--- config.mk ---
export PLATFORM = asap7
export DESIGN_NAME = alu_ctrl_fsm
export DESIGN_NICKNAME = d
export VERILOG_FILES = /design/src/rtl/alu_ctrl_fsm.sv
export SDC_FILE = /design/constraint.sdc
export NUM_CORES = 1
export LEC_CHECK = 0
export BUFFER_PORTS_ARGS = -buffer_cell BUFx2_ASAP7_75t_R
export CORE_ASPECT_RATIO = 0.9
export CORE_UTILIZATION = 42
export CORNER = BC
export DETAILED_ROUTE_END_ITERATION = 7
export GPL_TIMING_DRIVEN = 0
export PLACE_DENSITY = 0.75
export SYNTH_ARGS = -nofsm -noshare
export SYNTH_HDL_FRONTEND = slang
export SYNTH_SLANG_ARGS = --single-unit
export TNS_END_PERCENT = 10
--- constraint.sdc ---
# times in ps, capacitances in fF
create_clock -name clk -period 137 [get_ports clk]
set_input_delay 27.4 -clock clk [delete_from_list [all_inputs] [get_ports clk]]
set_output_delay 27.4 -clock clk [all_outputs]
set_load 0.5 [all_outputs]
--- src/rtl/alu_ctrl_fsm.sv ---
// rtl/alu_ctrl_fsm.sv - multicycle control FSM driving the 32-bit datapath and ALU command.
// Optional bne support is enabled by defining ALU_CTRL_BNE_EN.
module alu_ctrl_fsm (
  input  logic       clk,
  input  logic       rst,
  input  logic [5:0] i_Op,
  input  logic [5:0] i_Funct,
  input  logic       zeroflag,
  output logic [2:0] o_Cmd,
  output logic       o_IrWrite,
  output logic       o_MemWrite,
  output logic       o_RegWrite,
  output logic       o_IorD,
  output logic       o_MemToReg,
  output logic       o_RegDst,
  output logic       o_AluSrcA,
  output logic [1:0] o_AluSrcB,
  output logic [1:0] o_PcSrc,
  output logic       o_PcEn,
  output logic [3:0] o_State
);

  typedef enum logic [3:0] {
    S_FETCH   = 4'd0,
    S_DECODE  = 4'd1,
    S_MEMADR  = 4'd2,
    S_MEMRD   = 4'd3,
    S_MEMWB   = 4'd4,
    S_MEMWR   = 4'd5,
    S_EXECUTE = 4'd6,
    S_ALUWB   = 4'd7,
    S_BRANCH  = 4'd8,
    S_ADDIEX  = 4'd9,
    S_ADDIWB  = 4'd10,
    S_JUMP    = 4'd11
  } state_t;

  localparam logic [5:0] OP_RTYPE = 6'b000000;
  localparam logic [5:0] OP_LW    = 6'b100011;
  localparam logic [5:0] OP_SW    = 6'b101011;
  localparam logic [5:0] OP_BEQ   = 6'b000100;
  localparam logic [5:0] OP_ADDI  = 6'b001000;
  localparam logic [5:0] OP_J     = 6'b000010;
`ifdef ALU_CTRL_BNE_EN
  localparam logic [5:0] OP_BNE   = 6'b000101;
`endif

  localparam logic [2:0] CMD_AND  = 3'b000;
  localparam logic [2:0] CMD_OR   = 3'b001;
  localparam logic [2:0] CMD_ADD  = 3'b010;
  localparam logic [2:0] CMD_SUB  = 3'b110;
  localparam logic [2:0] CMD_SLT  = 3'b111;

  state_t     state;
  state_t     state_next;
  logic       pc_write;
  logic       branch;
  logic       branch_taken;
  logic [2:0] funct_cmd;

  always_ff @(posedge clk or negedge rst) begin
    if (!rst) begin
      state <= S_FETCH;
    end else begin
      state <= state_next;
    end
  end

`ifdef ALU_CTRL_BNE_EN
  // Captured in DECODE so BRANCH knows which sense of zeroflag takes the branch.
  logic bne;

  always_ff @(posedge clk or negedge rst) begin
    if (!rst) begin
      bne <= 1'b0;
    end else if (state == S_DECODE) begin
      bne <= (i_Op == OP_BNE);
    end
  end

  assign branch_taken = branch & (zeroflag ^ bne);
`else
  assign branch_taken = branch & zeroflag;
`endif

  always_comb begin
    state_next = S_FETCH;
    case (state)
      S_FETCH:   state_next = S_DECODE;
      S_DECODE: begin
        case (i_Op)
          OP_LW, OP_SW: state_next = S_MEMADR;
          OP_RTYPE:     state_next = S_EXECUTE;
          OP_BEQ:       state_next = S_BRANCH;
`ifdef ALU_CTRL_BNE_EN
          OP_BNE:       state_next = S_BRANCH;
`endif
          OP_ADDI:      state_next = S_ADDIEX;
          OP_J:         state_next = S_JUMP;
          default:      state_next = S_FETCH;
        endcase
      end
      S_MEMADR:  state_next = (i_Op == OP_SW) ? S_MEMWR : S_MEMRD;
      S_MEMRD:   state_next = S_MEMWB;
      S_EXECUTE: state_next = S_ALUWB;
      S_ADDIEX:  state_next = S_ADDIWB;
      default:   state_next = S_FETCH;
    endcase
  end

  // Unknown functs still execute as ADD and write back.
  always_comb begin
    funct_cmd = CMD_ADD;
    case (i_Funct)
      6'b100000: funct_cmd = CMD_ADD;
      6'b100010: funct_cmd = CMD_SUB;
      6'b100100: funct_cmd = CMD_AND;
      6'b100101: funct_cmd = CMD_OR;
      6'b101010: funct_cmd = CMD_SLT;
      default:   funct_cmd = CMD_ADD;
    endcase
  end

  always_comb begin
    o_Cmd      = 3'b000;
    o_IrWrite  = 1'b0;
    o_MemWrite = 1'b0;
    o_RegWrite = 1'b0;
    o_IorD     = 1'b0;
    o_MemToReg = 1'b0;
    o_RegDst   = 1'b0;
    o_AluSrcA  = 1'b0;
    o_AluSrcB  = 2'b00;
    o_PcSrc    = 2'b00;
    pc_write   = 1'b0;
    branch     = 1'b0;
    case (state)
      S_FETCH: begin
        o_IrWrite = 1'b1;
        o_AluSrcB = 2'b01;
        o_PcSrc   = 2'b00;
        pc_write  = 1'b1;
        o_Cmd     = CMD_ADD;
      end
      S_DECODE: begin
        o_AluSrcB = 2'b11;
        o_Cmd     = CMD_ADD;
      end
      S_MEMADR, S_ADDIEX: begin
        o_AluSrcA = 1'b1;
        o_AluSrcB = 2'b10;
        o_Cmd     = CMD_ADD;
      end
      S_MEMRD: begin
        o_IorD = 1'b1;
      end
      S_MEMWB: begin
        o_RegWrite = 1'b1;
        o_MemToReg = 1'b1;
      end
      S_MEMWR: begin
        o_IorD     = 1'b1;
        o_MemWrite = 1'b1;
      end
      S_EXECUTE: begin
        o_AluSrcA = 1'b1;
        o_AluSrcB = 2'b00;
        o_Cmd     = funct_cmd;
      end
      S_ALUWB: begin
        o_RegWrite = 1'b1;
        o_RegDst   = 1'b1;
      end
      S_BRANCH: begin
        o_AluSrcA = 1'b1;
        o_AluSrcB = 2'b00;
        o_PcSrc   = 2'b01;
        o_Cmd     = CMD_SUB;
        branch    = 1'b1;
      end
      S_ADDIWB: begin
        o_RegWrite = 1'b1;
      end
      S_JUMP: begin
        o_PcSrc  = 2'b10;
        pc_write = 1'b1;
      end
      default: begin
        o_Cmd = 3'b000;
      end
    endcase
  end

  assign o_PcEn  = pc_write | branch_taken;
  assign o_State = state;

endmodule

# Yosys cells after proc, flatten, opt, wreduce, memory -nomap -nowiden
# Index checks and enable logic that the tools add are counted.
# word_totals
memories	0
ramBits	0
latch_bits	0
romBits	0
reg_bits	4
# op_classes
bitwise	2
eq_ne	20
addsub	0
n_shift	0
order_cmp	0
muxes	16
div_mod_pow	0
multipliers	0
reduce_logical	9
# op_table
op	n
$eq 6x6->1 const B	6
$pmux 4 s6	1
$pmux 4 s5	1
$eq 4x3->1 const B	4
$eq 4x4->1 const B	4
$pmux 3 s4	1
$mux 1	9
$pmux 3 s3	1
$eq 4x2->1 const B	2
$reduce_or 2->1	4
$reduce_or 4->1	2
$eq 6x2->1 const B	1
$eq 6x3->1 const B	1
$eq 6x4->1 const B	1
$logic_not 6->1	1
$pmux 2 s3	1
$eq 4x1->1 const B	1
$logic_not 4->1	1
$pmux 2 s2	1
$mux 3	1
$reduce_or 3->1	1
$and 1x1->1	1
$or 1x1->1	1

# Logic depth before layout (Yosys ltp)
# Gate-level depths: netlist of the first run.
# depth
depth_word	4
ltp_mapped	5
ltp_nobuf	4

# Worst setup path before layout of the first run
# No wires, ideal clock.
# synth_path
kind	reg-to-output
from	reg state[0], in the netlist o_State[0]
to	out o_PcEn
required_ps	109.6
stages_incl_launch_ff	4
t_arrival_ps	122.3
path_slack_ps	-12.7
path_buffers	1
path_cell_list	DFFASRHQNx1 BUFx2 OA211x2 OA21x2
# synth_via
elab_chain_len	4
word_cells_on_any_way	8
classes_between	eq/ne: 2; mux: 2; bitwise: 2; reduce/logical: 2
# synth_lines
element	line	text
from (decl)	54	state_t state;
from (signal assigned)	65	state <= state_next;
$eq 4x4->1 or $logic_not 4->1 (tied branches)	137	case (state)
$reduce_or 2->1 (no source line) or $mux 1 (tied branches)	-	
$mux 1 or $and 1x1->1 (tied branches)	137, 83	
$or 1x1->1 *	194	assign o_PcEn = pc_write | branch_taken;
to (decl)	19	output logic o_PcEn,
# Every way passes the cells marked *; elsewhere a longest branch is shown, timed or not.

# Worst setup path in the final report of the first run
# layout_path
from	reg state[3], in the netlist o_State[3]
to	out o_RegWrite
# layout_via
elab_chain_len	3
word_cells_on_any_way	5
classes_between	eq/ne: 3; mux: 1; reduce/logical: 1
# layout_lines
element	line	text
$eq 4x3->1 or $eq 4x4->1 (tied branches)	137	
$reduce_or 3->1 (no source line) *	-	
$mux 1 *	137	
to (decl)	12	output logic o_RegWrite,
# Marked as above.

==> results.sh, run 1 <==
export IMPL_place_gp_congestion=0.479
export IMPL_clk_latency_ps=26
export IMPL_nets=148
export IMPL_power_mw=0.568
export IMPL_num_vias=974
export IMPL_tritoncts="done"
export IMPL_cap_violations=0
export IMPL_synth_top_cells_by_area="DFFASRHQNx1 18%, AND2x2 8.2%, AO21x1 8.2%, NOR2x1 7.2%, AND4x1 6.0%"
export IMPL_ir_drop_mv=12.0
export IMPL_drtIter0Drc=0
export IMPL_dpl_cell_area_um2=12.2
export IMPL_synth_most_common_cell="INVx1"
export IMPL_final_max_slew_violation_count=0
export IMPL_synth_seq_cells=4
export IMPL_drt_antenna_violating_nets=0
export IMPL_cts_max_path_buffers=2
export IMPL_initial_core_util_pct=44.9
export IMPL_place_hpwl_um=182
export IMPL_rows=15
export IMPL_largest_reg_flops=4
export IMPL_synth_commonest_cells="9 x INVx1, 8 x AND2x2, 8 x AO21x1"
export IMPL_fin_ws_ps=-50.5
export IMPL_wirelength_m2_um=83
export IMPL_max_freq_mhz=5330
export IMPL_synth_area_per_cell_um2=0.105
export IMPL_final_area_um2=13.8
export IMPL_dieWidth_um=6.75
export IMPL_vias_per_cell=6.05
export IMPL_synth_area_leader_cell="DFFASRHQNx1"
export IMPL_antenna_cells=0
export IMPL_start_kind="register"
export IMPL_cp_top_family="flip-flops"
export IMPL_numCtsBuffers=3
export IMPL_status="complete, but fails checks"
export IMPL_highest_layer="M5"
export IMPL_cp_data_arrival_time_ps=160
export IMPL_cpMaxStageDelayCell="DFFASRHQNx1"
export IMPL_cpPeakStageDelay_ps=51
export IMPL_crit_chain="BUFx6f, AND2x4, AND3x2, AO21x2, BUFx2"
export IMPL_htreeDepth=1
export IMPL_drt_wl_total_um=240
export IMPL_clockRootBuffer="BUFx2"
export IMPL_path_buf_inv=2
export IMPL_io_pins=34
export IMPL_path_clk_slew_ps=8
export IMPL_syn_inst=81
export IMPL_grt_overflow=0
export IMPL_routedWlPerCell_um=1.49
export IMPL_finalHoldViolCount=0
export IMPL_crit_fanout=9
export IMPL_synth_main_ff_cell="DFFASRHQNx1"
export IMPL_port_buffers=33
export IMPL_core_area_um2=19.0
export IMPL_area_growth_pct=61.4
export IMPL_synth_area_um2=8.54
export IMPL_ys_types=27
export IMPL_finalSetupViolations=19
export IMPL_power_leakage_nw=10.3
export IMPL_period_share_pct=137
export IMPL_worst_pin_slew_ps=35.9
export IMPL_worstHoldPathType="in2async"
export IMPL_m3_length_um=114
export IMPL_grt_usage_pct=7.07
export IMPL_wl_m4_um=30
export IMPL_dp_worst_setup_slack_ps=-24.5
export IMPL_yosys_warnings=1
export IMPL_end_kind="primary output"
export IMPL_synth_top_area_share_pct=17.7
export IMPL_fin_crit_ps=187
export IMPL_async_flop_share_pct=100
export IMPL_grt_pass1_vias=916
export IMPL_violations="negative setup slack"
export IMPL_slew_limit_headroom_pct=88.8
export IMPL_clock_sinks=4
export IMPL_required_ps=110
export IMPL_drtPass1Iterations=1
export IMPL_yosysSeqAreaShare_pct=17.7
export IMPL_drc_errors=0
export IMPL_powerDensity_mw_per_mm2=41200
export IMPL_chipHeight_um=6.28
export IMPL_skew_ps=0.904
export IMPL_grt_max_degree=11
export IMPL_final_layout_size_suffix_gt1_share_pct=61.1
export IMPL_grt_pass1_wl_um=388
export IMPL_rsz0062_at_grt="yes"
export IMPL_die_area_um2=42.4
export IMPL_path_class="reg2out"
worst register-to-register path, stage by stage (launching register included):
cell	delay, ps
DFFASRHQNx1	42
BUFx6f	19
BUFx6f	15
NOR2x2	9
BUFx3	15
BUFx6f	11
AND4x1	22
OR3x2	13
per-stage QoR:
step,hold WS [ps],cells,util (%),TNS [ps]
3_3_place_gp,24.4,147,63.9,-224
4_1_cts,7.57,159,70.9,-626
5_1_grt,7.44,161,72.5,-717
3_5_place_dp,26.0,147,63.9,-230
2_1_floorplan,10.5,84,-,-26.8
6_report,7.97,161,72.5,-645
placed cells by master (no fill, tap or decap), types with 3 or more instances in the layout:
master,synthesis,layout
BUFx2,2,30
BUFx3,0,16
INVx1,9,8
AO21x1,8,8
NOR2x1,7,6
AND2x2,8,6
INVx2,4,5
BUFx6f,1,5
AND3x1,5,5
AND4x1,5,5
DFFASRHQNx1,4,4
TIEHIx1,1,4
AND5x1,3,3
OA21x2,3,3
layout make-up:
class | count | area (um^2)
Sequential cell | 4 | 1.52
Buffer | 5 | 0.729
Tie cell | 4 | 0.175
Fill cell | 130 | 5.23
Multi-Input combinational cell | 58 | 6.01
Inverter | 13 | 0.642
Clock buffer | 3 | 0.219
Tap cell | 30 | 0.875
Timing Repair Buffer | 44 | 3.63
metal layers:
layer  vias to the layer above  global-route usage, %
M1                         379                      -
M2                         502                   14.8
M3                          76                   13.8
M4                          17                   2.99
M5                           0                   3.14
M6                           0                      0
M7                           -                      0
report_power, final:
group          switching, mW  internal (mW)  leakage (nW)
combinational          0.176          0.274          9.78
clock                 0.0189         0.0288         0.130
sequential            0.0157         0.0535         0.423
kinds of logic after synthesis:
group	Yosys count	share of synthesized area, %
AOI/OAI and AO/OA	15	18.4
buffers and inverters	18	13.5
DFF	4	17.7
xor gates and xnor gates	2	3.75
and+or+nand+nor	41	46.1
other	1	0.512
what timing repair did:
item | 4_1_cts | 5_1_grt
setup endpoints to repair | 21 | 21
hold buffers | 1 | 0
resized for setup | 12 | 3
pin swaps | 7 | 6
endpoints found under the hold margin | 4 | 0
cloned | 0 | 0
setup buffers | 8 | 2
final timing paths:
path	slack [ps]	end	startpoint	depth (start not counted)
hold reg to reg	64	o_State[3]	o_State[0]	2
min in group clk	41	o_State[2]	i_Op[3]	3
max in group asynchronous	119	o_State[3]	rst	2
setup / recovery	-50	o_RegWrite	o_State[3]	5
setup reg to reg	-21	o_State[2]	o_State[1]	7
hold / removal	8	o_State[2]	rst	2
(Power assumes the default switching activity.)
==> run 2, diff against run 1 <==
--- a/config.mk
+++ b/config.mk
@@ -12,6 +12,8 @@
 export DETAILED_ROUTE_END_ITERATION = 7
 export GPL_TIMING_DRIVEN = 0
 export PLACE_DENSITY = 0.75
+export RECOVER_POWER = 50
+export SKIP_CTS_REPAIR_TIMING = 1
 export SYNTH_ARGS = -nofsm -noshare
 export SYNTH_HDL_FRONTEND = slang
 export SYNTH_SLANG_ARGS = --single-unit
==> run 2 against run 1 <==
The run still ends with negative setup slack unresolved. Via count shrank 7.9%. Critical path type unchanged. Register-to-register slack better by 9.5 ps. Largest power group unchanged. Critical endpoint is now o_Cmd[2]. Setup slack worse by 2.5 ps.
==> results.sh, run 2 (same netlist as run 1, synthesis figures left out) <==
export IMPL_dpl_cell_area_um2=12.2
export IMPL_final_common_cell="BUFx2"
export IMPL_tritoncts="done"
export IMPL_wirelength_m2_um=81
export IMPL_final_max_slew_violation_count=0
export IMPL_wl_m4_um=27
export IMPL_skew_ps=0.971
export IMPL_cap_violations=0
export IMPL_reg2reg_slack_ps=-12
export IMPL_rows=15
export IMPL_crit_fanout=4
export IMPL_finalHoldViolCount=0
export IMPL_worst_pin_slew_ps=41.5
export IMPL_htreeDepth=1
export IMPL_m3_length_um=100
export IMPL_grt_pass1_vias=835
export IMPL_cts_max_path_buffers=2
export IMPL_slew_limit_headroom_pct=87.0
export IMPL_grt_usage_pct=6.53
export IMPL_drt_antenna_violating_nets=0
export IMPL_drtPass1Iterations=2
export IMPL_vias_per_cell=5.79
export IMPL_grt_overflow=0
export IMPL_drc_errors=0
export IMPL_core_area_um2=19.0
export IMPL_grt_max_degree=11
export IMPL_path_clk_slew_ps=8
export IMPL_grt_pass1_wl_um=357
export IMPL_finalSetupViolations=20
export IMPL_num_vias=897
export IMPL_end_kind="primary output"
export IMPL_path_class="reg2out"
export IMPL_clk_latency_ps=26
export IMPL_final_layout_size_suffix_gt1_share_pct=59.2
export IMPL_place_hpwl_um=182
export IMPL_worstHoldPathType="in2async"
export IMPL_place_gp_congestion=0.479
export IMPL_status="complete, but fails checks"
export IMPL_routedWlPerCell_um=1.45
export IMPL_period_share_pct=139
export IMPL_final_core_util_pct=69.5
export IMPL_mostFrequentLayoutCells="29 x BUFx2, 13 x BUFx3, 8 x INVx1, 8 x AO21x1, 7 x NOR2x1"
export IMPL_dieWidth_um=6.75
export IMPL_area_growth_pct=54.8
export IMPL_port_buffers=33
export IMPL_fin_crit_ps=190
export IMPL_ir_drop_mv=12.8
export IMPL_numCtsBuffers=3
export IMPL_antenna_cells=0
export IMPL_clockRootBuffer="BUFx2"
export IMPL_rsz0062_at_grt="yes"
export IMPL_worstRegToRegCells=5
export IMPL_required_ps=110
export IMPL_largest_reg_flops=4
export IMPL_die_area_um2=42.4
export IMPL_fin_ws_ps=-53.0
export IMPL_clock_sinks=4
export IMPL_powerDensity_mw_per_mm2=40000
export IMPL_initial_core_util_pct=44.9
export IMPL_power_leakage_nw=9.53
export IMPL_start_kind="register"
export IMPL_violations="negative setup slack"
export IMPL_drt_wl_total_um=224
export IMPL_drtIter0Drc=12
export IMPL_cp_data_arrival_time_ps=163
export IMPL_hold_ws_ps=7.66
export IMPL_chipHeight_um=6.28
export IMPL_max_freq_mhz=5260
export IMPL_io_pins=34
export IMPL_power_mw=0.529
export IMPL_nets=142
export IMPL_final_area_um2=13.2
-- run 2: routing by layer --
layer	share of wire, %	up-vias	track usage (%)
M2	36	444	13.3
M7	0	-	0
M6	0	0	0
M4	12	17	3.09
M1	-	367	-
M3	45	69	12.4
M5	6.3	0	3.34
-- run 2: final timing paths --
| check | start | endpoint |
|---|---|---|
| min in group clk | i_Op[3] | o_State[2] |
| max reg2reg | o_State[0] | o_State[2] |
| min | rst | o_State[2] |
| max in group asynchronous | rst | o_State[3] |
| min reg2reg | o_State[2] | o_State[3] |
| max | o_State[0] | o_Cmd[2] |
-- run 2: power by group --
part           leakage [nW]  internal [mW]  switching, mW
Clock                 0.130         0.0288         0.0190
Sequential            0.423         0.0535         0.0176
Combinational          8.98          0.249          0.161
Total                  9.53          0.331          0.198
-- run 2: stage by stage --
step	worst slack (ps)	TNS [ps]	instances
after CTS	-52.6	-658	150
after detailed placement	-24.5	-230	147
final	-53.0	-639	155
after floorplan	-6.97	-26.8	84
after global routing	-58.4	-719	155
after global placement	-23.8	-224	147
-- run 2: worst max-delay path: stages, from the launching register on --
cell and delay [ps]:
DFFASRHQNx1 55, NAND2x1 20, NOR2x1 16, AND2x2 18, AO21x1 15, BUFx3 12
-- run 2: final cells by class --
cell class,count,area (um^2)
Fill cell,135,5.80
Multi-Input combinational cell,58,6.07
Tap cell,30,0.875
Buffer,5,0.787
Tie cell,4,0.175
Timing Repair Buffer,38,2.95
Inverter,13,0.642
Sequential cell,4,1.52
Clock buffer,3,0.219
==> run 3, diff against run 2 <==
--- a/config.mk
+++ b/config.mk
@@ -17,4 +17,3 @@
 export SYNTH_ARGS = -nofsm -noshare
 export SYNTH_HDL_FRONTEND = slang
 export SYNTH_SLANG_ARGS = --single-unit
-export TNS_END_PERCENT = 10
==> run 3 against run 2 <==
Sequential share of layout area decreased by 0.83 points. Die area stayed put. First-iteration DRC count is 42% higher. Largest cell class unchanged. Critical path depth stayed put. Worst hold slack lost 0.71 ps. The run still ends with negative setup slack unresolved. Global-route usage up 0.29 points. Core utilization rose by 5.4 points. Non-clock buffer count rose by 6. Clock skew is 0.46 ps higher.
==> results.sh, run 3 (same netlist as run 1, synthesis figures left out) <==
export IMPL_status="complete, but fails checks"
export IMPL_violations="negative setup slack"
export IMPL_end_kind="primary output"
export IMPL_power_leakage_nw=10.8
export IMPL_worst_pin_slew_ps=40.3
export IMPL_clockRootBuffer="BUFx2"
export IMPL_start_kind="register"
export IMPL_cap_violations=0
export IMPL_mostFrequentLayoutCells="25 x BUFx2, 18 x BUFx3, 9 x BUFx6f, 8 x INVx1, 8 x AO21x1"
export IMPL_tritoncts="done"
export IMPL_worstRegToRegCells=6
export IMPL_required_ps=110
export IMPL_dp_worst_setup_slack_ps=-24.5
export IMPL_core_area_um2=19.0
export IMPL_rows=15
export IMPL_htreeDepth=1
export IMPL_finalSetupViolations=21
export IMPL_initial_core_util_pct=44.9
export IMPL_grt_pass1_wl_um=371
export IMPL_drtPass1Iterations=2
export IMPL_fin_crit_ps=191
export IMPL_num_vias=946
export IMPL_place_gp_congestion=0.479
export IMPL_crit_fanout=10
export IMPL_r2r_end="o_State[2]"
export IMPL_final_core_util_pct=74.9
export IMPL_drt_antenna_violating_nets=0
export IMPL_max_freq_mhz=5240
export IMPL_final_common_cell="BUFx2"
export IMPL_drt_wl_total_um=250
export IMPL_rsz0062_at_grt="yes"
export IMPL_cp_endpoint="o_RegWrite"
export IMPL_place_hpwl_um=182
export IMPL_port_buffers=33
export IMPL_reg2reg_slack_ps=-16
export IMPL_path_class="reg2out"
export IMPL_final_max_slew_violation_count=0
export IMPL_io_pins=34
export IMPL_fin_ws_ps=-53.8
export IMPL_final_layout_size_suffix_gt1_share_pct=61.1
export IMPL_numCtsBuffers=3
export IMPL_routedWlPerCell_um=1.55
export IMPL_clk_latency_ps=26
export IMPL_clock_sinks=4
export IMPL_period_share_pct=139
export IMPL_slew_limit_headroom_pct=87.4
export IMPL_path_clk_slew_ps=8
export IMPL_drtIter0Drc=17
export IMPL_cp_data_arrival_time_ps=163
export IMPL_dieWidth_um=6.75
export IMPL_nets=148
export IMPL_grt_max_degree=11
export IMPL_die_area_um2=42.4
export IMPL_grt_pass1_vias=864
export IMPL_drc_errors=0
export IMPL_grt_usage_pct=6.83
export IMPL_grt_overflow=0
export IMPL_finalSetupTns_ps=-726
export IMPL_powerDensity_mw_per_mm2=40600
export IMPL_antenna_cells=0
export IMPL_cts_max_path_buffers=2
export IMPL_r2r_start="o_State[1]"
export IMPL_nFillCells=122
export IMPL_largest_reg_flops=4
export IMPL_ir_drop_mv=11.2
export IMPL_worstHoldPathType="in2async"
export IMPL_area_growth_pct=66.9
export IMPL_skew_ps=1.43
export IMPL_chipHeight_um=6.28
export IMPL_crit_path_start="o_State[2]"
export IMPL_finalHoldViolCount=0
export IMPL_vias_per_cell=5.88
[run 3: changes by cell type in the layout (fill, tap and decap cells not counted), sizes merged]
cell	before	now
BUF	46	52
[run 3: worst max-delay path: stages, from the launching register on]
cell	delay, ps
DFFASRHQNx1	52
BUFx3	26
AND2x4	17
AO21x1	14
AO21x2	16
BUFx3	12
[run 3: how the worst min path moves through the flow]
stage / start / depth (start not counted) / endpoint
final: rst / 2 / o_State[2]
after global routing: rst / 2 / o_State[2]
after CTS: rst / 1 / o_State[2]
after detailed placement: rst / 1 / o_State[0]
after global placement: rst / 1 / o_State[0]
after floorplan: rst / 0 / o_State[0]
[run 3: area by class of cell]
| class | count | area [um^2] | area share [%] |
|---|---|---|---|
| multi-input cells | 58 | 6.28 | 44.1 |
| well taps | 30 | 0.875 | 6.13 |
| tie cells | 4 | 0.175 | 1.23 |
| flip-flops and latches | 4 | 1.52 | 10.6 |
| plain buffers | 5 | 0.671 | 4.70 |
| inverters | 13 | 0.700 | 4.91 |
| repair buffers | 44 | 3.82 | 26.8 |
| clock buffers | 3 | 0.219 | 1.53 |
[run 3: routing by layer]
layer / part of all wire (%) / wire (um) / vias up / GRT usage [%]
M3: 49 / 122 / 61 / 12.5
M2: 36 / 89 / 488 / 14.4
M6: 0 / 0 / 0 / 0
M7: 0 / 0 / - / 0
M4: 8.4 / 21 / 18 / 2.47
M5: 6.4 / 16 / 0 / 4.32
M1: - / - / 379 / -
[run 3: report_power, final]
group,internal [mW],switching (mW),total (mW)
Clock,0.0289,0.0199,0.0488
Sequential,0.0535,0.0181,0.0715
Combinational,0.278,0.181,0.459
Total,0.361,0.219,0.579
[run 3: metrics by stage]
stage | area (um^2) | total power [mW] | std cells | hold slack (ps)
after floorplan | 8.88 | 0.326 | 84 | 10.5
after global placement | 12.2 | 0.428 | 147 | 24.4
after detailed placement | 12.2 | 0.431 | 147 | 25.9
after CTS | 12.4 | 0.481 | 150 | -5.00
after global routing | 14.3 | 0.600 | 161 | 6.41
final | 14.3 | 0.579 | 161 | 6.94
